## src/rtl/add3_pkg.sv

```systemverilog
// Shared definitions for the three-operand adder: op encodings (also used by
// microcode decode), parameter legality checks and the pipeline split point.
package add3_pkg;

  localparam logic [1:0] OP_ADD01 = 2'b00;  // I0 + I1 + CI
  localparam logic [1:0] OP_SUB01 = 2'b01;  // I0 + ~I1 + CI (CI=1 -> no borrow)
  localparam logic [1:0] OP_ADD02 = 2'b10;  // I0 + I2 + CI
  localparam logic [1:0] OP_ADD12 = 2'b11;  // I1 + I2 + CI

  function automatic bit latency_ok(input int lat);
    return (lat == 1) || (lat == 2);
  endfunction

  function automatic bit width_ok(input int w);
    return (w >= 4) && (w <= 32) && ((w % 4) == 0);
  endfunction

  // Bit position where the two-stage carry chain is cut: half the width,
  // rounded down to a whole 4-bit slice (0 for WIDTH=4, i.e. no low half).
  function automatic int split_point(input int w);
    return ((w / 2) / 4) * 4;
  endfunction

endpackage

```

## src/rtl/add4_slice.sv

```systemverilog
// One 4-bit carry-chain slice: per-bit propagate/generate feeding a ripple
// carry, shaped to map onto four LUT6_2 cells and one CARRY4.
module add4_slice (
  input  logic [3:0] a_i,
  input  logic [3:0] b_i,
  input  logic       ci_i,
  output logic [3:0] s_o,
  output logic       co_o
);

  logic [3:0] p;
  logic [3:0] g;
  logic [4:0] c;

  assign p    = a_i ^ b_i;
  assign g    = a_i & b_i;
  assign c[0] = ci_i;

  for (genvar i = 0; i < 4; i++) begin : g_bit
    assign c[i+1] = g[i] | (p[i] & c[i]);
  end

  assign s_o  = p ^ c[3:0];
  assign co_o = c[4];

endmodule

```

## src/rtl/add3_pipe.sv

```systemverilog
// Pipelined three-operand adder/subtractor with carry, overflow, zero and
// negative flags. LATENCY=1 registers the whole sum; LATENCY=2 cuts the carry
// chain at split_point(WIDTH) and finishes the high half in a second stage.
module add3_pipe
  import add3_pkg::*;
#(
  parameter int WIDTH   = 8,
  parameter int LATENCY = 1
) (
  input  logic             clk,
  input  logic             RST,
  input  logic             RDY,
  input  logic             in_valid,
  input  logic             CI,
  input  logic [WIDTH-1:0] I0,
  input  logic [WIDTH-1:0] I1,
  input  logic [WIDTH-1:0] I2,
  input  logic [1:0]       op,
  output logic [WIDTH-1:0] O,
  output logic             CO,
  output logic             V,
  output logic             Z,
  output logic             N,
  output logic             out_valid
);

  localparam int NS = WIDTH / 4;

  if (!latency_ok(LATENCY) || !width_ok(WIDTH)) begin : g_bad_param
    $error("add3_pipe: illegal WIDTH/LATENCY parameter");
  end

  // Operand routing; b_s is the raw second addend, inverted later for SUB.
  logic [WIDTH-1:0] a_s;
  logic [WIDTH-1:0] b_s;
  logic             inv_s;

  // Select the two addends from the three operands by op.
  always_comb begin
    a_s   = I0;
    b_s   = I1;
    inv_s = 1'b0;
    case (op)
      OP_ADD01: ;
      OP_SUB01: inv_s = 1'b1;
      OP_ADD02: b_s   = I2;
      default: begin
        a_s = I1;
        b_s = I2;
      end
    endcase
  end

  // Next values of the output stage, produced by the latency-specific datapath.
  logic [WIDTH-1:0] o_d;
  logic             co_d;
  logic             a_msb_d;
  logic             b_msb_d;
  logic             z_d;
  logic             vld_d;
  logic             v_d;

  assign v_d = (a_msb_d == b_msb_d) && (o_d[WIDTH-1] != a_msb_d);

  if (LATENCY == 1) begin : g_lat1
    // ---- stage 0 -> output: full carry chain in one cycle
    logic [WIDTH-1:0] b_e;
    logic [NS:0]      c;

    assign b_e  = inv_s ? ~b_s : b_s;
    assign c[0] = CI;

    for (genvar k = 0; k < NS; k++) begin : g_slice
      add4_slice u_slice (
        .a_i  (a_s[4*k +: 4]),
        .b_i  (b_e[4*k +: 4]),
        .ci_i (c[k]),
        .s_o  (o_d[4*k +: 4]),
        .co_o (c[k+1])
      );
    end

    assign co_d    = c[NS];
    assign a_msb_d = a_s[WIDTH-1];
    assign b_msb_d = b_e[WIDTH-1];
    assign z_d     = (o_d == '0);
    assign vld_d   = in_valid;
  end else begin : g_lat2
    localparam int SPLIT = split_point(WIDTH);
    localparam int NLO   = SPLIT / 4;
    localparam int NHI   = NS - NLO;

    logic                   c_lo;
    logic                   z_lo;
    logic [WIDTH-1:SPLIT]   a_hi_p1_q;
    logic [WIDTH-1:SPLIT]   b_hi_p1_q;
    logic [1:0]             op_p1_q;
    logic                   c_p1_q;
    logic                   zlo_p1_q;
    logic                   vld_p1_q;

    // ---- stage 0 -> stage 1: low half of the carry chain
    if (SPLIT > 0) begin : g_lo
      logic [SPLIT-1:0] b_lo_e;
      logic [SPLIT-1:0] sum_lo;
      logic [SPLIT-1:0] sum_lo_p1_q;
      logic [NLO:0]     cl;

      assign b_lo_e = inv_s ? ~b_s[SPLIT-1:0] : b_s[SPLIT-1:0];
      assign cl[0]  = CI;

      for (genvar k = 0; k < NLO; k++) begin : g_slice
        add4_slice u_slice (
          .a_i  (a_s[4*k +: 4]),
          .b_i  (b_lo_e[4*k +: 4]),
          .ci_i (cl[k]),
          .s_o  (sum_lo[4*k +: 4]),
          .co_o (cl[k+1])
        );
      end

      assign c_lo = cl[NLO];
      assign z_lo = (sum_lo == '0);

      // Low-half sum register, advanced with the rest of stage 1.
      always_ff @(posedge clk or posedge RST) begin
        if (RST)      sum_lo_p1_q <= '0;
        else if (RDY) sum_lo_p1_q <= sum_lo;
      end

      assign o_d[SPLIT-1:0] = sum_lo_p1_q;
    end else begin : g_nolo
      assign c_lo = CI;
      assign z_lo = 1'b1;
    end

    // Stage-1 register: high operands (raw), op, low carry, low zero, valid.
    always_ff @(posedge clk or posedge RST) begin
      if (RST) begin
        a_hi_p1_q <= '0;
        b_hi_p1_q <= '0;
        op_p1_q   <= OP_ADD01;
        c_p1_q    <= 1'b0;
        zlo_p1_q  <= 1'b0;
        vld_p1_q  <= 1'b0;
      end else if (RDY) begin
        a_hi_p1_q <= a_s[WIDTH-1:SPLIT];
        b_hi_p1_q <= b_s[WIDTH-1:SPLIT];
        op_p1_q   <= op;
        c_p1_q    <= c_lo;
        zlo_p1_q  <= z_lo;
        vld_p1_q  <= in_valid;
      end
    end

    // ---- stage 1 -> output: high half from the registered carry
    logic [WIDTH-1:SPLIT] b_hi_e;
    logic [NHI:0]         ch;

    assign b_hi_e = (op_p1_q == OP_SUB01) ? ~b_hi_p1_q : b_hi_p1_q;
    assign ch[0]  = c_p1_q;

    for (genvar k = 0; k < NHI; k++) begin : g_slice_hi
      add4_slice u_slice (
        .a_i  (a_hi_p1_q[SPLIT+4*k +: 4]),
        .b_i  (b_hi_e[SPLIT+4*k +: 4]),
        .ci_i (ch[k]),
        .s_o  (o_d[SPLIT+4*k +: 4]),
        .co_o (ch[k+1])
      );
    end

    assign co_d    = ch[NHI];
    assign a_msb_d = a_hi_p1_q[WIDTH-1];
    assign b_msb_d = b_hi_e[WIDTH-1];
    assign z_d     = zlo_p1_q && (o_d[WIDTH-1:SPLIT] == '0);
    assign vld_d   = vld_p1_q;
  end

  logic [WIDTH-1:0] o_q;
  logic             co_q;
  logic             v_q;
  logic             z_q;
  logic             n_q;
  logic             vld_q;

  // Output register: result and flags, held while RDY is low.
  always_ff @(posedge clk or posedge RST) begin
    if (RST) begin
      o_q   <= '0;
      co_q  <= 1'b0;
      v_q   <= 1'b0;
      z_q   <= 1'b1;
      n_q   <= 1'b0;
      vld_q <= 1'b0;
    end else if (RDY) begin
      o_q   <= o_d;
      co_q  <= co_d;
      v_q   <= v_d;
      z_q   <= z_d;
      n_q   <= o_d[WIDTH-1];
      vld_q <= vld_d;
    end
  end

  assign O         = o_q;
  assign CO        = co_q;
  assign V         = v_q;
  assign Z         = z_q;
  assign N         = n_q;
  assign out_valid = vld_q;

endmodule

```

## config.mk

```make
export PLATFORM = ihp-sg13g2
export DESIGN_NAME = add3_pipe
export DESIGN_NICKNAME = d
export VERILOG_FILES = /design/src/rtl/add3_pkg.sv /design/src/rtl/add4_slice.sv /design/src/rtl/add3_pipe.sv
export SDC_FILE = /design/constraint.sdc
export NUM_CORES = 1
export LEC_CHECK = 0
export BUFFER_PORTS_ARGS = -buffer_cell sg13g2_buf_2
export CAP_MARGIN = 20
export CORE_AREA = 30 30 93 96
export CTS_CLUSTER_DIAMETER = 50
export CTS_CLUSTER_SIZE = 8
export DETAILED_ROUTE_END_ITERATION = 7
export DIE_AREA = 0 0 123 126
export PLACE_DENSITY = 0.77
export SLEW_MARGIN = 20
export SYNTH_ARGS = -nofsm -noshare
export SYNTH_HDL_FRONTEND = slang
export SYNTH_HIERARCHICAL = 1
export SYNTH_SLANG_ARGS = --single-unit
```

## constraint.sdc

```tcl
create_clock -name clk -period 3.7 [get_ports clk]
set_input_delay 0.37 -clock clk [delete_from_list [all_inputs] [get_ports clk]]
set_output_delay 0.37 -clock clk [all_outputs]
set_load 0.02 [all_outputs]
```

## ihp-sg13g2_excerpts/config.mk

```make
# Some lines of ihp-sg13g2/config.mk
# A value set with ?= is a default, which the design's own settings replace.
export DONT_USE_CELLS += \
sg13g2_lgcp_1 \
sg13g2_sighold \
sg13g2_slgcp_1 \
sg13g2_dfrbp_2
export IO_PLACER_V ?= Metal2
export IO_PLACER_H ?= Metal3
export MIN_ROUTING_LAYER    ?= Metal2
export MAX_ROUTING_LAYER    ?= Metal5
```

## ihp-sg13g2_excerpts/tech.lef

```lef
# Some lines of ihp-sg13g2/lef/sg13g2_tech.lef
LAYER Metal2
  TYPE ROUTING ;
  DIRECTION VERTICAL ;
  PITCH 0.48 ;
  WIDTH 0.20 ;
END Metal2
LAYER Metal3
  TYPE ROUTING ;
  DIRECTION HORIZONTAL ;
  PITCH 0.42 ;
  WIDTH 0.20 ;
END Metal3
LAYER Metal4
  TYPE ROUTING ;
  DIRECTION VERTICAL ;
  PITCH 0.48 ;
  WIDTH 0.20 ;
END Metal4
LAYER Metal5
  TYPE ROUTING ;
  DIRECTION HORIZONTAL ;
  PITCH 0.42 ;
  WIDTH 0.20 ;
END Metal5
# Some lines of ihp-sg13g2/lef/sg13g2_stdcell.lef
SITE CoreSite
  CLASS CORE ;
  SIZE 0.48 BY 3.78 ;
END CoreSite
```

## ihp-sg13g2_excerpts/setRC.tcl

```tcl
# Some lines of ihp-sg13g2/setRC.tcl
# kohm/um and pF/um, for estimates until the routed wires are extracted.
set_layer_rc -layer Metal2 -resistance 2.53519E-03 -capacitance 1.69121E-04
set_layer_rc -layer Metal3 -resistance 1.54329E-03 -capacitance 1.82832E-04
set_layer_rc -layer Metal4 -resistance 6.31424E-04 -capacitance 1.66454E-04
set_layer_rc -layer Metal5 -resistance 6.84051E-04 -capacitance 8.57431E-05
set_wire_rc -signal -resistance 2.07259E-03 -capacitance 1.73072E-04
set_wire_rc -clock -resistance 2.48603E-03 -capacitance 1.44812E-04
```

## ihp-sg13g2_excerpts/cells.lib

```liberty
/* Parts of the Liberty data used for synthesis and timing (excerpt, values as in the source). It
   holds, for a selection of cell families, the type with the most instances after synthesis of the
   first run. Some cells of the worst setup path after synthesis of the first run are included.
   Delay tables are given for some arcs of that path, cut to the rows and columns near its slews and
   loads. Of an arc's conditions, only those that set its delay on the path are kept. Further tables
   are examples, with their first few index points only. Everything else is left out. */
/* ihp-sg13g2/lib/sg13g2_stdcell_typ_1p20V_25C.lib */
library (sg13g2_stdcell_typ_1p20V_25C) {
  delay_model : table_lookup;
  capacitive_load_unit (1,pf);
  leakage_power_unit : "1pW";
  time_unit : "1ns";
  voltage_unit : "1V";
  nom_temperature : 25;
  nom_voltage : 1.2;
  operating_conditions (sg13g2_stdcell_typ_1p20V_25C) {
    process : 1;
    temperature : 25;
    voltage : 1.2;
  }
  power_lut_template (POWER_7x7ds1) {
    variable_1 : input_transition_time;
    variable_2 : total_output_net_capacitance;
  }
  lu_table_template (TIMING_DELAY_7x7ds1) {
    variable_1 : input_net_transition;
    variable_2 : total_output_net_capacitance;
  }
  power_lut_template (passive_POWER_7x1ds1) {
    variable_1 : input_transition_time;
  }
  cell (sg13g2_buf_1) {
    area : 7.2576;
    pin (X) {
      direction : "output";
      function : "A";
      timing () {
        related_pin : "A";
        timing_sense : positive_unate;
        timing_type : combinational;
        cell_rise (TIMING_DELAY_7x7ds1) {
          index_1 ("0.0186, 0.0966");
          index_2 ("0.0234, 0.039");
          values ( \
            "0.115315, 0.158891", \
            "0.149228, 0.192875" \
          );
        }
      }
    }
    pin (A) {
      direction : "input";
      capacitance : 0.00226339;
      rise_capacitance : 0.00229273;
      fall_capacitance : 0.00223405;
    }
  }
  cell (sg13g2_dfrbpq_1) {
    area : 48.9888;
    cell_leakage_power : 510.516;
    pin (Q) {
      direction : "output";
      function : "IQ";
    }
    pin (CLK) {
      direction : "input";
      capacitance : 0.00276968;
      rise_capacitance : 0.00296935;
      fall_capacitance : 0.00253673;
      internal_power () {
        rise_power (passive_POWER_7x1ds1) {
          index_1 ("0.0186, 0.0966, 0.174");
          values ( \
            "0.0110468, 0.0106605, 0.0106869" \
          );
        }
      }
    }
    pin (D) {
      direction : "input";
      capacitance : 0.00141962;
      rise_capacitance : 0.00140953;
      fall_capacitance : 0.00142972;
    }
    pin (RESET_B) {
      direction : "input";
      capacitance : 0.00508666;
      rise_capacitance : 0.00509659;
      fall_capacitance : 0.00507838;
    }
    ff (IQ,IQN) {
      clear : "RESET_B'";
      clocked_on : "CLK";
      next_state : "D";
    }
  }
  cell (sg13g2_nand2_1) {
    area : 7.2576;
    cell_leakage_power : 81.2456;
    pin (Y) {
      direction : "output";
      function : "!(A*B)";
    }
    pin (A) {
      direction : "input";
      capacitance : 0.00288593;
      rise_capacitance : 0.00292764;
      fall_capacitance : 0.00284422;
    }
    pin (B) {
      direction : "input";
      capacitance : 0.00297812;
      rise_capacitance : 0.00309603;
      fall_capacitance : 0.0028602;
    }
  }
  cell (sg13g2_nand3_1) {
    area : 9.072;
    pin (Y) {
      direction : "output";
      function : "!(A*B*C)";
      timing () {
        related_pin : "B";
        timing_sense : negative_unate;
        timing_type : combinational;
        cell_fall (TIMING_DELAY_7x7ds1) {
          index_1 ("0.0966, 0.174");
          index_2 ("0.001, 0.0234");
          values ( \
            "0.0793009, 0.223065", \
            "0.0964369, 0.254611" \
          );
        }
      }
    }
    pin (A) {
      direction : "input";
      capacitance : 0.00287977;
      rise_capacitance : 0.00291574;
      fall_capacitance : 0.0028438;
    }
    pin (B) {
      direction : "input";
      capacitance : 0.00300949;
      rise_capacitance : 0.00311491;
      fall_capacitance : 0.00290407;
    }
    pin (C) {
      direction : "input";
      capacitance : 0.00297917;
      rise_capacitance : 0.00310025;
      fall_capacitance : 0.00285809;
    }
  }
  cell (sg13g2_nor4_1) {
    area : 10.8864;
    pin (Y) {
      direction : "output";
      function : "!(A+B+C+D)";
      timing () {
        related_pin : "C";
        timing_sense : negative_unate;
        timing_type : combinational;
        cell_rise (TIMING_DELAY_7x7ds1) {
          index_1 ("0.0186, 0.0966");
          index_2 ("0.001, 0.0234");
          values ( \
            "0.0976314, 0.364548", \
            "0.121566, 0.390387" \
          );
        }
      }
    }
    pin (A) {
      direction : "input";
      capacitance : 0.00298675;
      rise_capacitance : 0.0029524;
      fall_capacitance : 0.00302109;
    }
    pin (B) {
      direction : "input";
      capacitance : 0.003003;
      rise_capacitance : 0.00299387;
      fall_capacitance : 0.00301212;
    }
    pin (C) {
      direction : "input";
      capacitance : 0.00297233;
      rise_capacitance : 0.00298617;
      fall_capacitance : 0.00295848;
    }
    pin (D) {
      direction : "input";
      capacitance : 0.00283259;
      rise_capacitance : 0.00292446;
      fall_capacitance : 0.00274073;
    }
  }
  cell (sg13g2_o21ai_1) {
    area : 9.072;
    cell_leakage_power : 126.64;
    pin (Y) {
      direction : "output";
      function : "!((A1+A2)*B1)";
      timing () {
        related_pin : "A2";
        timing_sense : negative_unate;
        timing_type : combinational;
        cell_fall (TIMING_DELAY_7x7ds1) {
          index_1 ("0.0186, 0.0966, 0.174");
          index_2 ("0.001, 0.0234, 0.039");
          values ( \
            "0.0393224, 0.133673, 0.19786", \
            "0.0625656, 0.168741, 0.233757", \
            "0.0752713, 0.197652, 0.26575" \
          );
        }
      }
    }
    pin (A1) {
      direction : "input";
      capacitance : 0.00337155;
      rise_capacitance : 0.00346418;
      fall_capacitance : 0.00327892;
    }
    pin (A2) {
      direction : "input";
      capacitance : 0.0033406;
      rise_capacitance : 0.00352754;
      fall_capacitance : 0.00315366;
    }
    pin (B1) {
      direction : "input";
      capacitance : 0.00320963;
      rise_capacitance : 0.00329962;
      fall_capacitance : 0.00311964;
    }
  }
  cell (sg13g2_xnor2_1) {
    area : 14.5152;
    cell_leakage_power : 194.767;
    pin (Y) {
      direction : "output";
      function : "!(A^B)";
      timing () {
        related_pin : "B";
        timing_sense : positive_unate;
        timing_type : combinational;
        when : "A";
        cell_fall (TIMING_DELAY_7x7ds1) {
          index_1 ("0.0186, 0.0966");
          index_2 ("0.001, 0.0234");
          values ( \
            "0.0719399, 0.16319", \
            "0.103958, 0.197621" \
          );
        }
      }
      internal_power () {
        related_pin : "B";
        rise_power (POWER_7x7ds1) {
          index_1 ("0.0186, 0.0966");
          index_2 ("0.001, 0.0234, 0.039");
          values ( \
            "0.00795466, 0.0079216, 0.00774113", \
            "0.00761747, 0.00777512, 0.00773681" \
          );
        }
      }
    }
    pin (A) {
      direction : "input";
      capacitance : 0.00562179;
      rise_capacitance : 0.00565498;
      fall_capacitance : 0.0055886;
    }
    pin (B) {
      direction : "input";
      capacitance : 0.00508831;
      rise_capacitance : 0.00510961;
      fall_capacitance : 0.00506701;
    }
  }
}
```

== After elaboration in Yosys (flattened, before gate mapping) ==
Cells that the tools add are included.

* Input bits: 31
* Bits in latches: 0
* Word-level logic and storage cells: 42
* Memories: 0
* Output and inout bits: 13
* Memory bits (writable): 0
* Memory bits (read-only): 0
* Register bits after elaboration: 13

* Order comparisons: 0
* Multiply operators: 0
* Eq/ne operators: 4
* Divide/modulo/power cells: 0
* Mux-type cells: 4
* Bitwise logic cells: 23
* Add/sub/neg operators: 0
* Reduce and logical (&&, ||, !) cells: 5
* Shift operators: 0

{| class="wikitable"
|+ Operators by type and width
! operator !! number
|-
| $mux W8 || 3
|-
| $xor A4 B4 Y4 || 4
|-
| $and A1 B1 Y1 || 8
|-
| $and A4 B4 Y4 || 2
|-
| $logic_not A8 Y1 || 1
|-
| $not A8 Y8 || 1
|-
| $or A1 B1 Y1 || 8
|-
| $reduce_or A3 Y1 || 1
|-
| $eq A2 B1 Y1 const B || 1
|-
| $eq A2 B2 Y1 const B || 1
|-
| $logic_not A2 Y1 || 1
|-
| $reduce_or A2 Y1 || 1
|-
| $eq A1 B1 Y1 || 1
|-
| $logic_and A1 B1 Y1 || 1
|-
| $mux W1 || 1
|-
| $ne A1 B1 Y1 || 1
|}

== Depth between registers and ports, before layout ==
Gate-level depths: netlist of the first run.

* Depth in word-level cells: 23
* Gate-level depth with buffers: 16
* Depth with buffers taken out: 15

== Modules after synthesis ==
The synthesis of the first run kept the hierarchy.

{| class="wikitable"
|+ Modules (own cells, without submodules)
! module !! cells an instance !! times used !! area each (sq um) !! seq. area each (sq um)
|-
| add3_pipe || 73 || 1 || 1,384.4 || 587.9
|-
| add4_slice || 22 || 2 || 239.5 || 0.0
|}

== Worst setup path after synthesis of the first run ==
OpenSTA, ideal clock, no wires.

* Path kind: input to register
* From: input port op[1]
* To: register z_q, in the netlist Z
* Buffers on the path: 2
* Setup time: 119 ps
* Stages: 16
* Setup slack: 1,496 ps
* Arrival: 2,085 ps
* Required time: 3,581 ps
* Path through: buf_8 > buf_1 > o21ai_1 > o21ai_1 > a21oi_2 > o21ai_1 > o21ai_1 > o21ai_1 > a21oi_2 > o21ai_1 > nand2_1 > xnor2_1 > nor4_1 > nand3_1 > o21ai_1 > inv_1

* Cells in the longest elaborated chain, start to end: 22
* Elaborated cells between the ends (all ways): 31
* Those cells by class: 2 x eq/ne; 4 x mux; 21 x bitwise; 4 x reduce/logical

{| class="wikitable"
|+ Ends and longest elaborated chain
! item !! RTL line !! RTL
|-
| from (decl) || add3_pipe.sv:18 || <nowiki>input logic [1:0] op,</nowiki>
|-
| $eq A2 B1 Y1 / $logic_not A2 Y1 (equally long branches) || add3_pipe.sv:43 || <nowiki>case (op)</nowiki>
|-
| $reduce_or A2 Y1 (no line) || n/a ||
|-
| $mux W8 || add3_pipe.sv:43 ||
|-
| $not A8 Y8 || add3_pipe.sv:70 || <nowiki>assign b_e = inv_s ? ~b_s : b_s;</nowiki>
|-
| $mux W8 * || add3_pipe.sv:70 ||
|-
| named net g_lat1.b_e[0] || add3_pipe.sv:67 || <nowiki>logic [WIDTH-1:0] b_e;</nowiki>
|-
| $xor A4 B4 Y4 || add4_slice.sv:15 || <nowiki>assign p = a_i ^ b_i;</nowiki>
|-
| $and A1 B1 Y1 || add4_slice.sv:20 || <nowiki>assign c[i+1] = g[i] | (p[i] & c[i]);</nowiki>
|-
| [... 7 more ...] || n/a ||
|-
| named net g_lat1.c[1] || add3_pipe.sv:68 || <nowiki>logic [NS:0] c;</nowiki>
|-
| [... 1 more ...] || n/a ||
|-
| $or A1 B1 Y1 * || add4_slice.sv:20 ||
|-
| $and A1 B1 Y1 * || add4_slice.sv:20 ||
|-
| $or A1 B1 Y1 * || add4_slice.sv:20 ||
|-
| $and A1 B1 Y1 * || add4_slice.sv:20 ||
|-
| $or A1 B1 Y1 * || add4_slice.sv:20 ||
|-
| $xor A4 B4 Y4 * || add4_slice.sv:23 || <nowiki>assign s_o = p ^ c[3:0];</nowiki>
|-
| named net o_d[7] || add3_pipe.sv:55 || <nowiki>logic [WIDTH-1:0] o_d;</nowiki>
|-
| $logic_not A8 Y1 * || add3_pipe.sv:86 || <nowiki>assign z_d = (o_d == '0);</nowiki>
|-
| to (signal assigned) || add3_pipe.sv:200 || <nowiki>z_q <= z_d;</nowiki>
|-
| to (decl) || add3_pipe.sv:183 || <nowiki>logic z_q;</nowiki>
|}

Mark *: on every way through the listed nets, which the timed path passes. The rest lies on a longest branch.
A chain may end at the register's enable or synchronous reset.

== Worst setup path after layout of the first run ==
* From: input port op[0]
* To: register z_q, in the netlist Z

* Elaborated cells between the ends (all ways): 31
* Those cells by class: 2 x eq/ne; 4 x mux; 21 x bitwise; 4 x reduce/logical

{| class="wikitable"
|+ RTL lines
! item !! RTL line !! RTL
|-
| $eq A2 B1 Y1, or another cell as far along || add3_pipe.sv:43 ||
|-
| $reduce_or A3 Y1 (no line) * || n/a ||
|-
| $mux W8 * || add3_pipe.sv:43 ||
|-
| named net a_s[1] || add3_pipe.sv:34 || <nowiki>logic [WIDTH-1:0] a_s;</nowiki>
|-
| $xor A4 B4 Y4 || add4_slice.sv:15 ||
|-
| $and A1 B1 Y1 || add4_slice.sv:20 ||
|-
| $or A1 B1 Y1 * || add4_slice.sv:20 ||
|-
| $and A1 B1 Y1 * || add4_slice.sv:20 ||
|-
| [... 3 more ...] || n/a ||
|-
| named net g_lat1.c[1] || add3_pipe.sv:68 ||
|-
| [... 1 more ...] || n/a ||
|-
| $or A1 B1 Y1 * || add4_slice.sv:20 ||
|-
| $and A1 B1 Y1 * || add4_slice.sv:20 ||
|-
| $or A1 B1 Y1 * || add4_slice.sv:20 ||
|-
| $and A1 B1 Y1 * || add4_slice.sv:20 ||
|-
| $or A1 B1 Y1 * || add4_slice.sv:20 ||
|-
| $xor A4 B4 Y4 * || add4_slice.sv:23 ||
|-
| named net o_d[7] || add3_pipe.sv:55 ||
|-
| $logic_not A8 Y1 * || add3_pipe.sv:86 ||
|}

Marks and branches as above.

== Cells and area after synthesis of the first run, for the excerpt's cell types ==
{| class="wikitable"
|+ Cells by type
! library cell !! number !! area of all instances (sq um)
|-
| xnor2_1 || 23 || 333.8
|-
| nand2_1 || 18 || 130.6
|-
| o21ai_1 || 17 || 154.2
|-
| dfrbpq_1 || 12 || 587.9
|-
| buf_1 || 3 || 21.8
|-
| nor4_1 || 2 || 21.8
|-
| nand3_1 || 2 || 18.1
|-
| types not in the excerpt (15) || 40 || 595.0
|-
| all cells || 117 || 1,863.3
|}

== Cell delays on the worst setup path before layout of the first run ==
OpenSTA, ideal clock, no wires.

* Path kind: input to register
* Arrival at the input port: 0.3700 ns

{| class="wikitable"
|+ Arc by arc
! library cell !! arc !! transitions !! input transition (ns) !! fanout !! output load (pF) !! cell delay (ns) !! arrival at the output (ns)
|-
| buf_8 || A to X || rise to rise || 0.0000 || 7 || 0.0250 || 0.0562 || 0.4262
|-
| buf_1 || A to X || rise to rise || 0.0251 || 10 || 0.0330 || 0.1451 || 0.5713
|-
| o21ai_1 || A1 to Y || rise to fall || 0.1425 || 4 || 0.0146 || 0.1506 || 0.7219
|-
| o21ai_1 || A1 to Y || fall to rise || 0.1137 || 2 || 0.0088 || 0.1565 || 0.8784
|-
| a21oi_2 || A1 to Y || rise to fall || 0.1286 || 5 || 0.0178 || 0.1147 || 0.9931
|-
| o21ai_1 || A2 to Y || fall to rise || 0.0862 || 1 || 0.0035 || 0.1024 || 1.0955
|-
| o21ai_1 || A2 to Y || rise to fall || 0.0810 || 4 || 0.0140 || 0.1183 || 1.2138
|-
| o21ai_1 || A2 to Y || fall to rise || 0.1024 || 2 || 0.0088 || 0.1474 || 1.3612
|-
| a21oi_2 || A1 to Y || rise to fall || 0.1314 || 5 || 0.0178 || 0.1156 || 1.4767
|-
| o21ai_1 || A2 to Y || fall to rise || 0.0867 || 1 || 0.0031 || 0.0995 || 1.5762
|-
| nand2_1 || B to Y || rise to fall || 0.0770 || 1 || 0.0051 || 0.0721 || 1.6483
|-
| xnor2_1 || B to Y || fall to fall || 0.0469 || 3 || 0.0086 || 0.1150 || 1.7632
|-
| nor4_1 || C to Y || fall to rise || 0.0746 || 1 || 0.0031 || 0.1401 || 1.9034
|-
| nand3_1 || B to Y || rise to fall || 0.1190 || 1 || 0.0031 || 0.0983 || 2.0016
|-
| o21ai_1 || B1 to Y || fall to rise || 0.0622 || 1 || 0.0029 || 0.0471 || 2.0488
|-
| inv_1 || A to Y || rise to fall || 0.0778 || 1 || 0.0014 || 0.0363 || 2.0850
|}

* Arrival: 2.0850 ns
* Required time: 3.5813 ns
* Setup slack: 1.4962 ns

==> results.sh, run 1 <==
export IMPL_p_total_w=0.000437
export IMPL_tapCellCount=0
export IMPL_endpoint="Z"
export IMPL_finalHoldViolations=0
export IMPL_slew_headroom_pct=89.4
export IMPL_fin_skew_ns=0
export IMPL_drc_errors=0
export IMPL_cp_max_fo=8
export IMPL_holdCritPathClass="register to register"
export IMPL_yosys_most_used_dff="dfrbpq_1"
export IMPL_worst_path_most_repeated_cell="o21ai_1"
export IMPL_htreeDepth=1
export IMPL_drv_fanout=0
export IMPL_n_antenna_cell=0
export IMPL_grt_ovfl_total=0
export IMPL_clock_root_buffer="buf_2"
export IMPL_fin_tns_setup_ns=0
export IMPL_cts_tree="built"
export IMPL_boundaryPins=44
export IMPL_start_kind="input port"
export IMPL_via_per_inst=5.49
export IMPL_timing_rr_end="O[7]"
export IMPL_top_layer="Metal4"
export IMPL_dr_wl_metal3_um=2170
export IMPL_r2r_setup_slack_ns=3.25
export IMPL_cp_slowest_stage_delay_ns=0.21
export IMPL_critPathRequiredTime_ns=3.76
export IMPL_ys_top_cells_by_count="23 x xnor2_1, 18 x nand2_1, 17 x o21ai_1"
export IMPL_power_leakage_nw=123
export IMPL_fin_nets=197
export IMPL_fmax_ghz=0.401
export IMPL_gp_congestion=0.552
export IMPL_area_growth_pct=19.9
export IMPL_period_needed_ns=2.49
export IMPL_fin_crit_sh_pct=67.3
export IMPL_dpl_hpwl_um=3690
export IMPL_finalSetupViolCount=0
export IMPL_n_fill_cell=235
export IMPL_dr_wl_metal4_um=36
export IMPL_drive_gt1_share_pct=34.1
export IMPL_cts_setup_buffers=0
export IMPL_rsz0062_at_grt="false"
export IMPL_dr_pass1_iters=4
export IMPL_die_w_um=123
export IMPL_first_global_vias=975
export IMPL_dieArea_um2=15500
export IMPL_cts_made_buffers=3
export IMPL_ys_ff_latch=12
export IMPL_antenna_found_initial=0
export IMPL_powerDensity_nw_per_um2=196
export IMPL_die_y_um=126
export IMPL_syn_area_um2=1860
export IMPL_max_cap_violations=0
export IMPL_mappedNetlistNets=148
export IMPL_reg2reg_from="O[7]"
export IMPL_ant_nets=0
export IMPL_core_um2=4010
export IMPL_slowest_stage="nand2_2"
export IMPL_route_layer_metal2_wl_um=1900
export IMPL_tightest_slew_ns=0.265
export IMPL_synth_area_leaders="dfrbpq_1 32%, xnor2_1 18%, mux2_1 11%, o21ai_1 8.3%, mux2_2 7.5%"
export IMPL_clkLatencyLatePin_ns=0.17
export IMPL_detail_route_wl_per_cell_um=25.1
export IMPL_crit_path_start="op[0]"
export IMPL_ys_seq_area_share_pct=31.5
export IMPL_status="complete, no violations"
export IMPL_synth_avg_cell_area_um2=15.9
export IMPL_clkTransAtPathRegs_ns=0.06
export IMPL_port_buffers=43
export IMPL_synth_cell_types=22
export IMPL_final_util_pct=55.7
export IMPL_track_usage_pct=3.57
export IMPL_postCtsHoldBufs=0
export IMPL_synth_area_leader_cell="dfrbpq_1"
export IMPL_cts_resized=0
export IMPL_clock_path_buffers=2
export IMPL_ys_warn_count=5
export IMPL_grt_first_pass_wirelength_um=6250
export IMPL_slew_viol_final=0
export IMPL_cp_cell_sequence="buf_2, buf_1, nand2_2, mux2_2, a22oi_1, a21oi_2, o21ai_1, o21ai_1, o21ai_1, a21oi_2, o21ai_1, nand2_1, xnor2_1, nor4_1, nand3_1, o21ai_1, inv_1"
export IMPL_reg2regPathDepth=2
export IMPL_rows=17
export IMPL_synth_top_area_share_pct=31.5
export IMPL_drt_iter0_drc=47
export IMPL_routed_wl_um=4110
export IMPL_grt_max_degree=9
export IMPL_initial_utilization_pct=46.5
export IMPL_worstPathArrival_ns=2.55
export IMPL_ir_drop_uv=362
export IMPL_synth_most_common_cell="xnor2_1"
export IMPL_netlist_instances=117
export IMPL_crit_type="input port to register"
export IMPL_cts_sinks=12
export IMPL_dr_total_vias=901
export IMPL_crit_path_end_kind="register"
==> flip-flops by register name, summed over array words and instances, names as in the netlist <==
name	flops
CO	1
O	8
V	1
Z	1
out_valid	1
==> logic make-up (layout without fill, tap and decap cells) <==
logic type	Yosys count	in the layout	synth area share, %
mux	18	18	18.2
flops	12	12	31.5
buf+inv	10	57	6.33
simple gates	30	30	13.2
compound gates	23	23	12.0
xor+xnor	24	24	18.7
==> final cells by class <==
cell class	count	area [µm²]	share of cell area, %
clock buffers	3	27.2	1.22
repair buffers	49	434	19.4
flip-flops and latches	12	588	26.3
multi-input cells	95	1160	51.8
inverters	5	27.2	1.22
==> worst max-delay path, delay by kind of cell <==
family          cells  cell delay [ns]
compound gates      8             0.99
xor+xnor            1             0.12
buf+inv             3             0.30
mux                 1             0.21
simple gates        4             0.56
==> cell usage in the layout, fill, tap and decap left out, drive strengths merged <==
| cell | netlist | layout |
|---|---|---|
| buf | 5 | 52 |
| xnor2 | 23 | 23 |
| nand2 | 19 | 19 |
| mux2 | 18 | 18 |
| o21ai | 17 | 17 |
| dfrbpq | 12 | 12 |
| inv | 5 | 5 |
| a21oi | 4 | 4 |
| nor4 | 2 | 2 |
| nand3 | 2 | 2 |
| or2 | 2 | 2 |
| a22oi | 2 | 2 |
| nor2 | 2 | 2 |
| xor2 | 1 | 1 |
| nand4 | 1 | 1 |
| or3 | 1 | 1 |
| nand2b | 1 | 1 |
==> layer usage <==
metal / vias up / GRT usage (%)
Metal1: 500 / -
Metal2: 392 / 7.68
Metal5: - / 0
Metal4: 0 / 0
Metal3: 9 / 6.69
==> worst min path at each step <==
| stage | slack (ns) | endpoint | cells after the start | from |
|---|---|---|---|---|
| 2_1_floorplan | 0.29 | Z | 2 | Z |
| 3_3_place_gp | 0.29 | O[7] | 2 | O[7] |
| 3_5_place_dp | 0.31 | O[5] | 1 | O[5] |
| 4_1_cts | 0.33 | O[5] | 1 | O[5] |
| 5_1_grt | 0.34 | CO | 1 | CO |
| 6_report | 0.32 | O[7] | 2 | O[7] |
==> power by group <==
| group | internal (W) | switching (W) | total, W |
|---|---|---|---|
| Clock | 0.0000162 | 0.0000246 | 0.0000409 |
| Combinational | 0.0000771 | 0.0000872 | 0.000164 |
| Sequential | 0.000220 | 0.0000119 | 0.000232 |
| Total | 0.000313 | 0.000124 | 0.000437 |
==> stage by stage <==
stage	std cells	hold WS (ns)	area, µm²	worst slack, ns
final	164	0.323	2230	1.21
after global routing	164	0.340	2230	1.04
after CTS	164	0.329	2230	1.23
after detailed placement	161	0.311	2210	1.04
after global placement	161	0.295	2210	1.22
after floorplan	117	0.294	1860	1.50
(Power assumes the default switching activity.)
==> run 2, diff against run 1 <==
--- a/config.mk
+++ b/config.mk
@@ -5,6 +5,7 @@
 export SDC_FILE = /design/constraint.sdc
 export NUM_CORES = 1
 export LEC_CHECK = 0
+export ABC_AREA = 1
 export BUFFER_PORTS_ARGS = -buffer_cell sg13g2_buf_2
 export CAP_MARGIN = 20
 export CORE_AREA = 30 30 93 96
@@ -12,7 +13,7 @@
 export CTS_CLUSTER_SIZE = 8
 export DETAILED_ROUTE_END_ITERATION = 7
 export DIE_AREA = 0 0 123 126
-export PLACE_DENSITY = 0.77
+export PLACE_DENSITY = 0.79
 export SLEW_MARGIN = 20
 export SYNTH_ARGS = -nofsm -noshare
 export SYNTH_HDL_FRONTEND = slang
==> constraint.sdc (replaced) <==
create_clock -name clk -period 2.5 [get_ports clk]
set_input_delay 0.25 -clock clk [delete_from_list [all_inputs] [get_ports clk]]
set_output_delay 0.25 -clock clk [all_outputs]
set_load 0.02 [all_outputs]
==> run 2 against run 1 <==
Highest routed layer unchanged. Non-clock buffer count fell by 1. Clock skew unchanged. Utilization grew 2.1 points. Die area unchanged. First-iteration DRC count is 11% higher. Largest cell class unchanged. Hold slack got worse by 0.048 ns. Largest power group unchanged.
==> results.sh, run 2 <==
export IMPL_synth_most_common_cell="nand2_1"
export IMPL_initial_utilization_pct=48.7
export IMPL_ys_warn_count=5
export IMPL_fmax_ghz=0.513
export IMPL_endpoint="V"
export IMPL_cts_sinks=12
export IMPL_grt_ovfl_total=0
export IMPL_reg2regPathDepth=1
export IMPL_start_kind="input port"
export IMPL_period_needed_ns=1.95
export IMPL_layout_commonest_cell="nand2_1"
export IMPL_fin_crit_sh_pct=78.0
export IMPL_stdcell_count=208
export IMPL_via_per_inst=5.19
export IMPL_synth_comb_area_leader="simple AND/OR/NAND/NOR gates"
export IMPL_crit_path_end_kind="register"
export IMPL_status="complete, no violations"
export IMPL_grt_max_degree=9
export IMPL_n_fill_cell=238
export IMPL_top_usage_layer="Metal2"
export IMPL_multi_input_comb_area_um2=1150
export IMPL_grt_use_metal4_pct=0
export IMPL_grt_use_metal3_pct=6.89
export IMPL_synth_compound_area_share_pct=7.05
export IMPL_clock_root_buffer="buf_2"
export IMPL_fin_tns_setup_ns=0
export IMPL_critPathRequiredTime_ns=2.55
export IMPL_ant_nets=0
export IMPL_holdCritPathClass="input port to register"
export IMPL_dpl_hpwl_um=3800
export IMPL_cp_max_fo=8
export IMPL_die_y_um=126
export IMPL_seq_area_um2=588
export IMPL_power_leakage_nw=116
export IMPL_dr_pass1_iters=4
export IMPL_worstPathArrival_ns=2.00
export IMPL_mappedNetlistNets=193
export IMPL_boundaryPins=44
export IMPL_synth_top_area_share_pct=30.1
export IMPL_slew_headroom_pct=91.5
export IMPL_fin_nets=241
export IMPL_track_usage_pct=3.63
export IMPL_antenna_found_initial=0
export IMPL_ys_ff_latch=12
export IMPL_netlist_instances=162
export IMPL_ys_top_cells_by_count="55 x nand2_1, 19 x inv_1, 13 x nand3_1"
export IMPL_grt_first_pass_wirelength_um=6470
export IMPL_gp_congestion=0.544
export IMPL_reg2reg_from="O[7]"
export IMPL_drc_errors=0
export IMPL_postCtsHoldBufs=0
export IMPL_cts_tree="built"
export IMPL_powerDensity_nw_per_um2=260
export IMPL_dieArea_um2=15500
export IMPL_synth_cell_types=21
export IMPL_detail_route_wl_per_cell_um=20.4
export IMPL_area_growth_pct=18.7
export IMPL_muxShareOfSynthArea_pct=4.64
export IMPL_yosys_most_used_dff="dfrbpq_1"
export IMPL_cts_setup_buffers=0
export IMPL_r2r_setup_slack_ns=2.06
export IMPL_clock_path_buffers=2
export IMPL_synth_xor_area_share_pct=8.91
export IMPL_dr_total_vias=1080
export IMPL_finalSetupViolCount=0
export IMPL_yosys_area_share_simple_pct=38.3
export IMPL_tapCellCount=0
export IMPL_largest_reg_flops=8
export IMPL_first_global_vias=1142
export IMPL_synth_avg_cell_area_um2=12.1
export IMPL_routed_wl_um=4230
export IMPL_layout_common_cells="55 x nand2_1, 46 x buf_2, 19 x inv_1"
export IMPL_slew_viol_final=0
export IMPL_synth_area_leaders="dfrbpq_1 30%, nand2_1 20%, xor2_1 7.4%, nand3_1 6.0%, inv_1 5.3%"
export IMPL_finalHoldViolations=0
export IMPL_n_antenna_cell=0
export IMPL_max_cap_violations=0
export IMPL_crit_type="input port to register"
export IMPL_core_um2=4010
export IMPL_tightest_slew_ns=0.212
export IMPL_p_total_w=0.000603
export IMPL_drive_gt1_share_pct=28.8
export IMPL_syn_area_um2=1950
export IMPL_ys_seq_area_share_pct=30.1
export IMPL_drv_fanout=0
export IMPL_fin_skew_ns=0
export IMPL_cts_resized=0
export IMPL_drt_iter0_drc=52
export IMPL_cts_made_buffers=3
export IMPL_timing_rr_end="O[7]"
export IMPL_rows=17
export IMPL_die_w_um=123
export IMPL_synth_area_leader_cell="dfrbpq_1"
export IMPL_crit_path_start="op[0]"
export IMPL_placed_cells=205
export IMPL_clkLatencyLatePin_ns=0.16
export IMPL_port_buffers=43
export IMPL_clkTransAtPathRegs_ns=0.06
export IMPL_ir_drop_uv=1030
export IMPL_htreeDepth=1
export IMPL_metal2_usage_pct=7.71
export IMPL_rsz0062_at_grt="false"
## run 2: cell count changes in the layout (fill, tap and decap cells not counted), sizes merged, moves of 2 or more
cell	change
inv	+16
mux2	-13
nand2	+44
nand3	+11
nor2	+7
nor2b	+4
nor4	-2
o21ai	-8
or2	-2
xnor2	-21
xor2	+9
## run 2: power by group
group	internal (W)	switching, W	total [W]
sequential	0.000308	0.0000152	0.000324
clock	0.0000240	0.0000351	0.0000591
combinational	0.0000948	0.000125	0.000220
total	0.000427	0.000175	0.000603
## run 2: layout make-up
type	count	area share, %
sequential	12	25.4
clock buffer	3	1.17
timing repair buffer	48	18.4
inverter	21	5.40
multi-input combinational	124	49.7
## run 2: cells by family after synthesis
| kind of cell | Yosys count |
|---|---|
| multiplexers | 5 |
| buffers and inverters | 26 |
| AO/OA/AOI/OAI | 15 |
| flip-flops | 12 |
| XOR/XNOR | 12 |
| AND/OR/NAND/NOR | 92 |
## run 2: worst min path at each step
stage	slack, ns	cells past startpoint	end	start
after floorplan	0.33	2	V	V
after global placement	0.29	2	O[3]	O[3]
after detailed placement	0.29	2	O[3]	O[3]
after CTS	0.27	2	out_valid	in_valid
after global routing	0.27	2	out_valid	in_valid
final	0.27	2	out_valid	in_valid
## run 2: metrics by stage
| stage | setup WS [ns] | hold slack, ns | util (%) | instance area (µm²) |
|---|---|---|---|---|
| floorplan | 0.586 | 0.331 | - | 1950 |
| global placement | 0.502 | 0.286 | 57.1 | 2290 |
| detailed placement | 0.390 | 0.286 | 57.1 | 2290 |
| CTS | 0.559 | 0.274 | 57.8 | 2320 |
| global route | 0.394 | 0.266 | 57.8 | 2320 |
| finish | 0.551 | 0.274 | 57.8 | 2320 |
## run 2: worst max-delay path, cell delays in order
cell and delay, ns:
buf_2 0.08, inv_1 0.04, nor2_2 0.15, nand2_1 0.08, nand3_1 0.07, nor2_2 0.04, o21ai_1 0.13, nand2_1 0.09
nand2_2 0.05, nand2_2 0.06, nand2_2 0.04, nand2_1 0.05, nand2_1 0.06, inv_4 0.03, o21ai_1 0.14, nand2_1 0.09
nand2_2 0.05, nand2_2 0.06, nand2_2 0.04, nand2_1 0.06, nand2_1 0.08, nand3_1 0.09, nand2_1 0.05, nand3_1 0.07
nand2_1 0.04
## run 2: layer usage
metal   routed length (µm)  part of all wire [%]  up-vias
Metal5                   0                     0        -
Metal4                  59                   1.4        0
Metal3                2190                    52       17
Metal2                1980                    47      456
Metal1                   -                     -      607
==> run 3, diff against run 2 <==
==> constraint.sdc (replaced) <==
create_clock -name clk -period 1.8 [get_ports clk]
set_input_delay 0.18 -clock clk [delete_from_list [all_inputs] [get_ports clk]]
set_output_delay 0.18 -clock clk [all_outputs]
set_load 0.02 [all_outputs]
==> run 3 against run 2 <==
Combinational power increased by 57%. Sequential share of layout area shrank 2.3 points. Clock skew is the same. Critical path depth fell by 4. First-iteration DRC count increased by 40%. Largest cell class unchanged.
==> results.sh, run 3 (same netlist as run 2, synthesis figures left out) <==
export IMPL_status="complete, no violations"
export IMPL_track_usage_pct=3.90
export IMPL_crit_type="input port to register"
export IMPL_fin_skew_ns=0
export IMPL_whs_endpoint="out_valid"
export IMPL_boundaryPins=44
export IMPL_drv_fanout=0
export IMPL_grt_first_pass_wirelength_um=6980
export IMPL_die_y_um=126
export IMPL_power_leakage_nw=104
export IMPL_preCtsSetupSlack_ns=-0.104
export IMPL_r2r_setup_slack_ns=1.37
export IMPL_grt_max_degree=9
export IMPL_htreeDepth=1
export IMPL_tapCellCount=0
export IMPL_p_clk_share_pct=9.4
export IMPL_cts_made_buffers=3
export IMPL_clkTransAtPathRegs_ns=0.06
export IMPL_fin_crit_sh_pct=90.5
export IMPL_max_cap_violations=0
export IMPL_ir_drop_uv=888
export IMPL_crit_path_end_kind="register"
export IMPL_routed_wl_um=4630
export IMPL_cp_max_fo=6
export IMPL_drive_gt1_share_pct=29.9
export IMPL_dpl_hpwl_um=4130
export IMPL_via_per_inst=5.10
export IMPL_tightest_slew_ns=0.185
export IMPL_rows=17
export IMPL_fmax_ghz=0.614
export IMPL_ant_nets=0
export IMPL_route_layer_metal2_wl_um=2110
export IMPL_reg2regPathDepth=2
export IMPL_p_total_w=0.000876
export IMPL_clock_root_buffer="buf_2"
export IMPL_dieArea_um2=15500
export IMPL_dr_wl_metal3_um=2420
export IMPL_slowest_stage="xor2_1"
export IMPL_worstPathArrival_ns=1.68
export IMPL_initial_utilization_pct=48.7
export IMPL_n_antenna_cell=0
export IMPL_critPathRequiredTime_ns=1.85
export IMPL_dr_wl_metal4_um=99
export IMPL_port_buffers=43
export IMPL_fin_nets=264
export IMPL_hold_path_depth=2
export IMPL_gp_congestion=0.554
export IMPL_drt_iter0_drc=73
export IMPL_reg2reg_from="O[6]"
export IMPL_first_global_vias=1179
export IMPL_switchingPower_w=0.000257
export IMPL_dr_pass1_iters=4
export IMPL_drc_errors=0
export IMPL_holdCritPathClass="input port to register"
export IMPL_dr_total_vias=1179
export IMPL_placed_cells=224
export IMPL_antenna_found_initial=0
export IMPL_setup_ws_ns=0.170
export IMPL_clkLatencyLatePin_ns=0.16
export IMPL_combPwrFrac_pct=39.5
export IMPL_die_w_um=123
export IMPL_worst_path_most_repeated_cell="nand2_2"
export IMPL_p_int_w=0.000619
export IMPL_postCtsHoldBufs=0
export IMPL_switching_share_pct=29.3
export IMPL_cp_cell_sequence="buf_8, nand2_2, buf_1, o21ai_1, xor2_1, nand2_2, nand2_2, nand2_2, nand2_2, inv_4, o21ai_1, nand2_1, nand2_2, nand2_2, nand2_2, nand2_2, nand2_2, nand3_1, nand2_1, nand3_1, nand2_1"
export IMPL_slew_viol_final=0
export IMPL_start_kind="input port"
export IMPL_area_growth_pct=30.3
export IMPL_slew_headroom_pct=92.6
export IMPL_min_delay_start="in_valid"
export IMPL_core_um2=4010
export IMPL_timing_rr_end="O[6]"
export IMPL_clock_path_buffers=2
export IMPL_period_needed_ns=1.63
export IMPL_largest_reg_flops=8
export IMPL_stdcell_count=231
export IMPL_seqPwrFrac_pct=51.1
export IMPL_cts_sinks=12
export IMPL_layout_common_cells="49 x nand2_1, 46 x buf_2, 26 x buf_1"
export IMPL_finalHoldViolations=0
export IMPL_powerDensity_nw_per_um2=344
export IMPL_cp_slowest_stage_delay_ns=0.18
export IMPL_rsz0062_at_grt="false"
export IMPL_layout_commonest_cell="nand2_1"
export IMPL_grt_ovfl_total=0
export IMPL_detail_route_wl_per_cell_um=20.0
export IMPL_finalSetupViolCount=0
export IMPL_cts_tree="built"
run 3: cell type report:
cell class	count	area (µm²)
sequential	12	588
multi-input combinational	124	1170
fill	239	1460
inverter	21	131
timing repair buffer	71	626
clock buffer	3	27.2
run 3: worst max path at each step:
stage / startpoint / end / slack [ns] / depth (start not counted)
2_1_floorplan: op[1] / V / 0.003 / 23
3_3_place_gp: op[1] / V / -0.007 / 23
3_5_place_dp: op[1] / V / -0.10 / 22
4_1_cts: op[1] / V / 0.06 / 22
5_1_grt: op[0] / O[7] / 0.003 / 23
6_report: op[0] / V / 0.17 / 21
run 3: stage by stage:
step	TNS (ns)	utilization, %	hold WS [ns]	instance area (µm²)
finish	0	63.5	0.206	2550
global route	0	63.5	0.198	2550
CTS	0	61.3	0.209	2460
detailed placement	-0.214	60.6	0.290	2430
global placement	-0.00722	60.6	0.289	2430
floorplan	0	-	0.309	1960
run 3: what timing repair did:
item | in CTS | in global routing
gates resized for setup | 0 | 13
setup buffers | 0 | 4
endpoints found under the hold margin | 0 | 0
setup endpoints to repair | 0 | 4
run 3: routing by layer:
metal   track usage [%]  vias up  share of wire (%)
Metal3             7.29       23                 52
Metal5                0        -                  0
Metal1                -      650                  -
Metal4                0        0                2.1
Metal2             8.40      506                 46
run 3: power by group through the flow:
stage                     clock network (W)  registers, W  logic (W)
final                             0.0000822      0.000448   0.000346
after global routing              0.0000919      0.000452   0.000379
after CTS                         0.0000823      0.000450   0.000335
after detailed placement                  0      0.000455   0.000334
after global placement                    0      0.000453   0.000325
after floorplan                           0      0.000485   0.000174
run 3: worst max-delay path, delay by kind of cell:
| family | cells | cell delay, ns |
|---|---|---|
| AND/OR/NAND/NOR | 15 | 0.89 |
| buffers and inverters | 3 | 0.21 |
| XOR/XNOR | 1 | 0.18 |
| AO/OA/AOI/OAI | 2 | 0.22 |
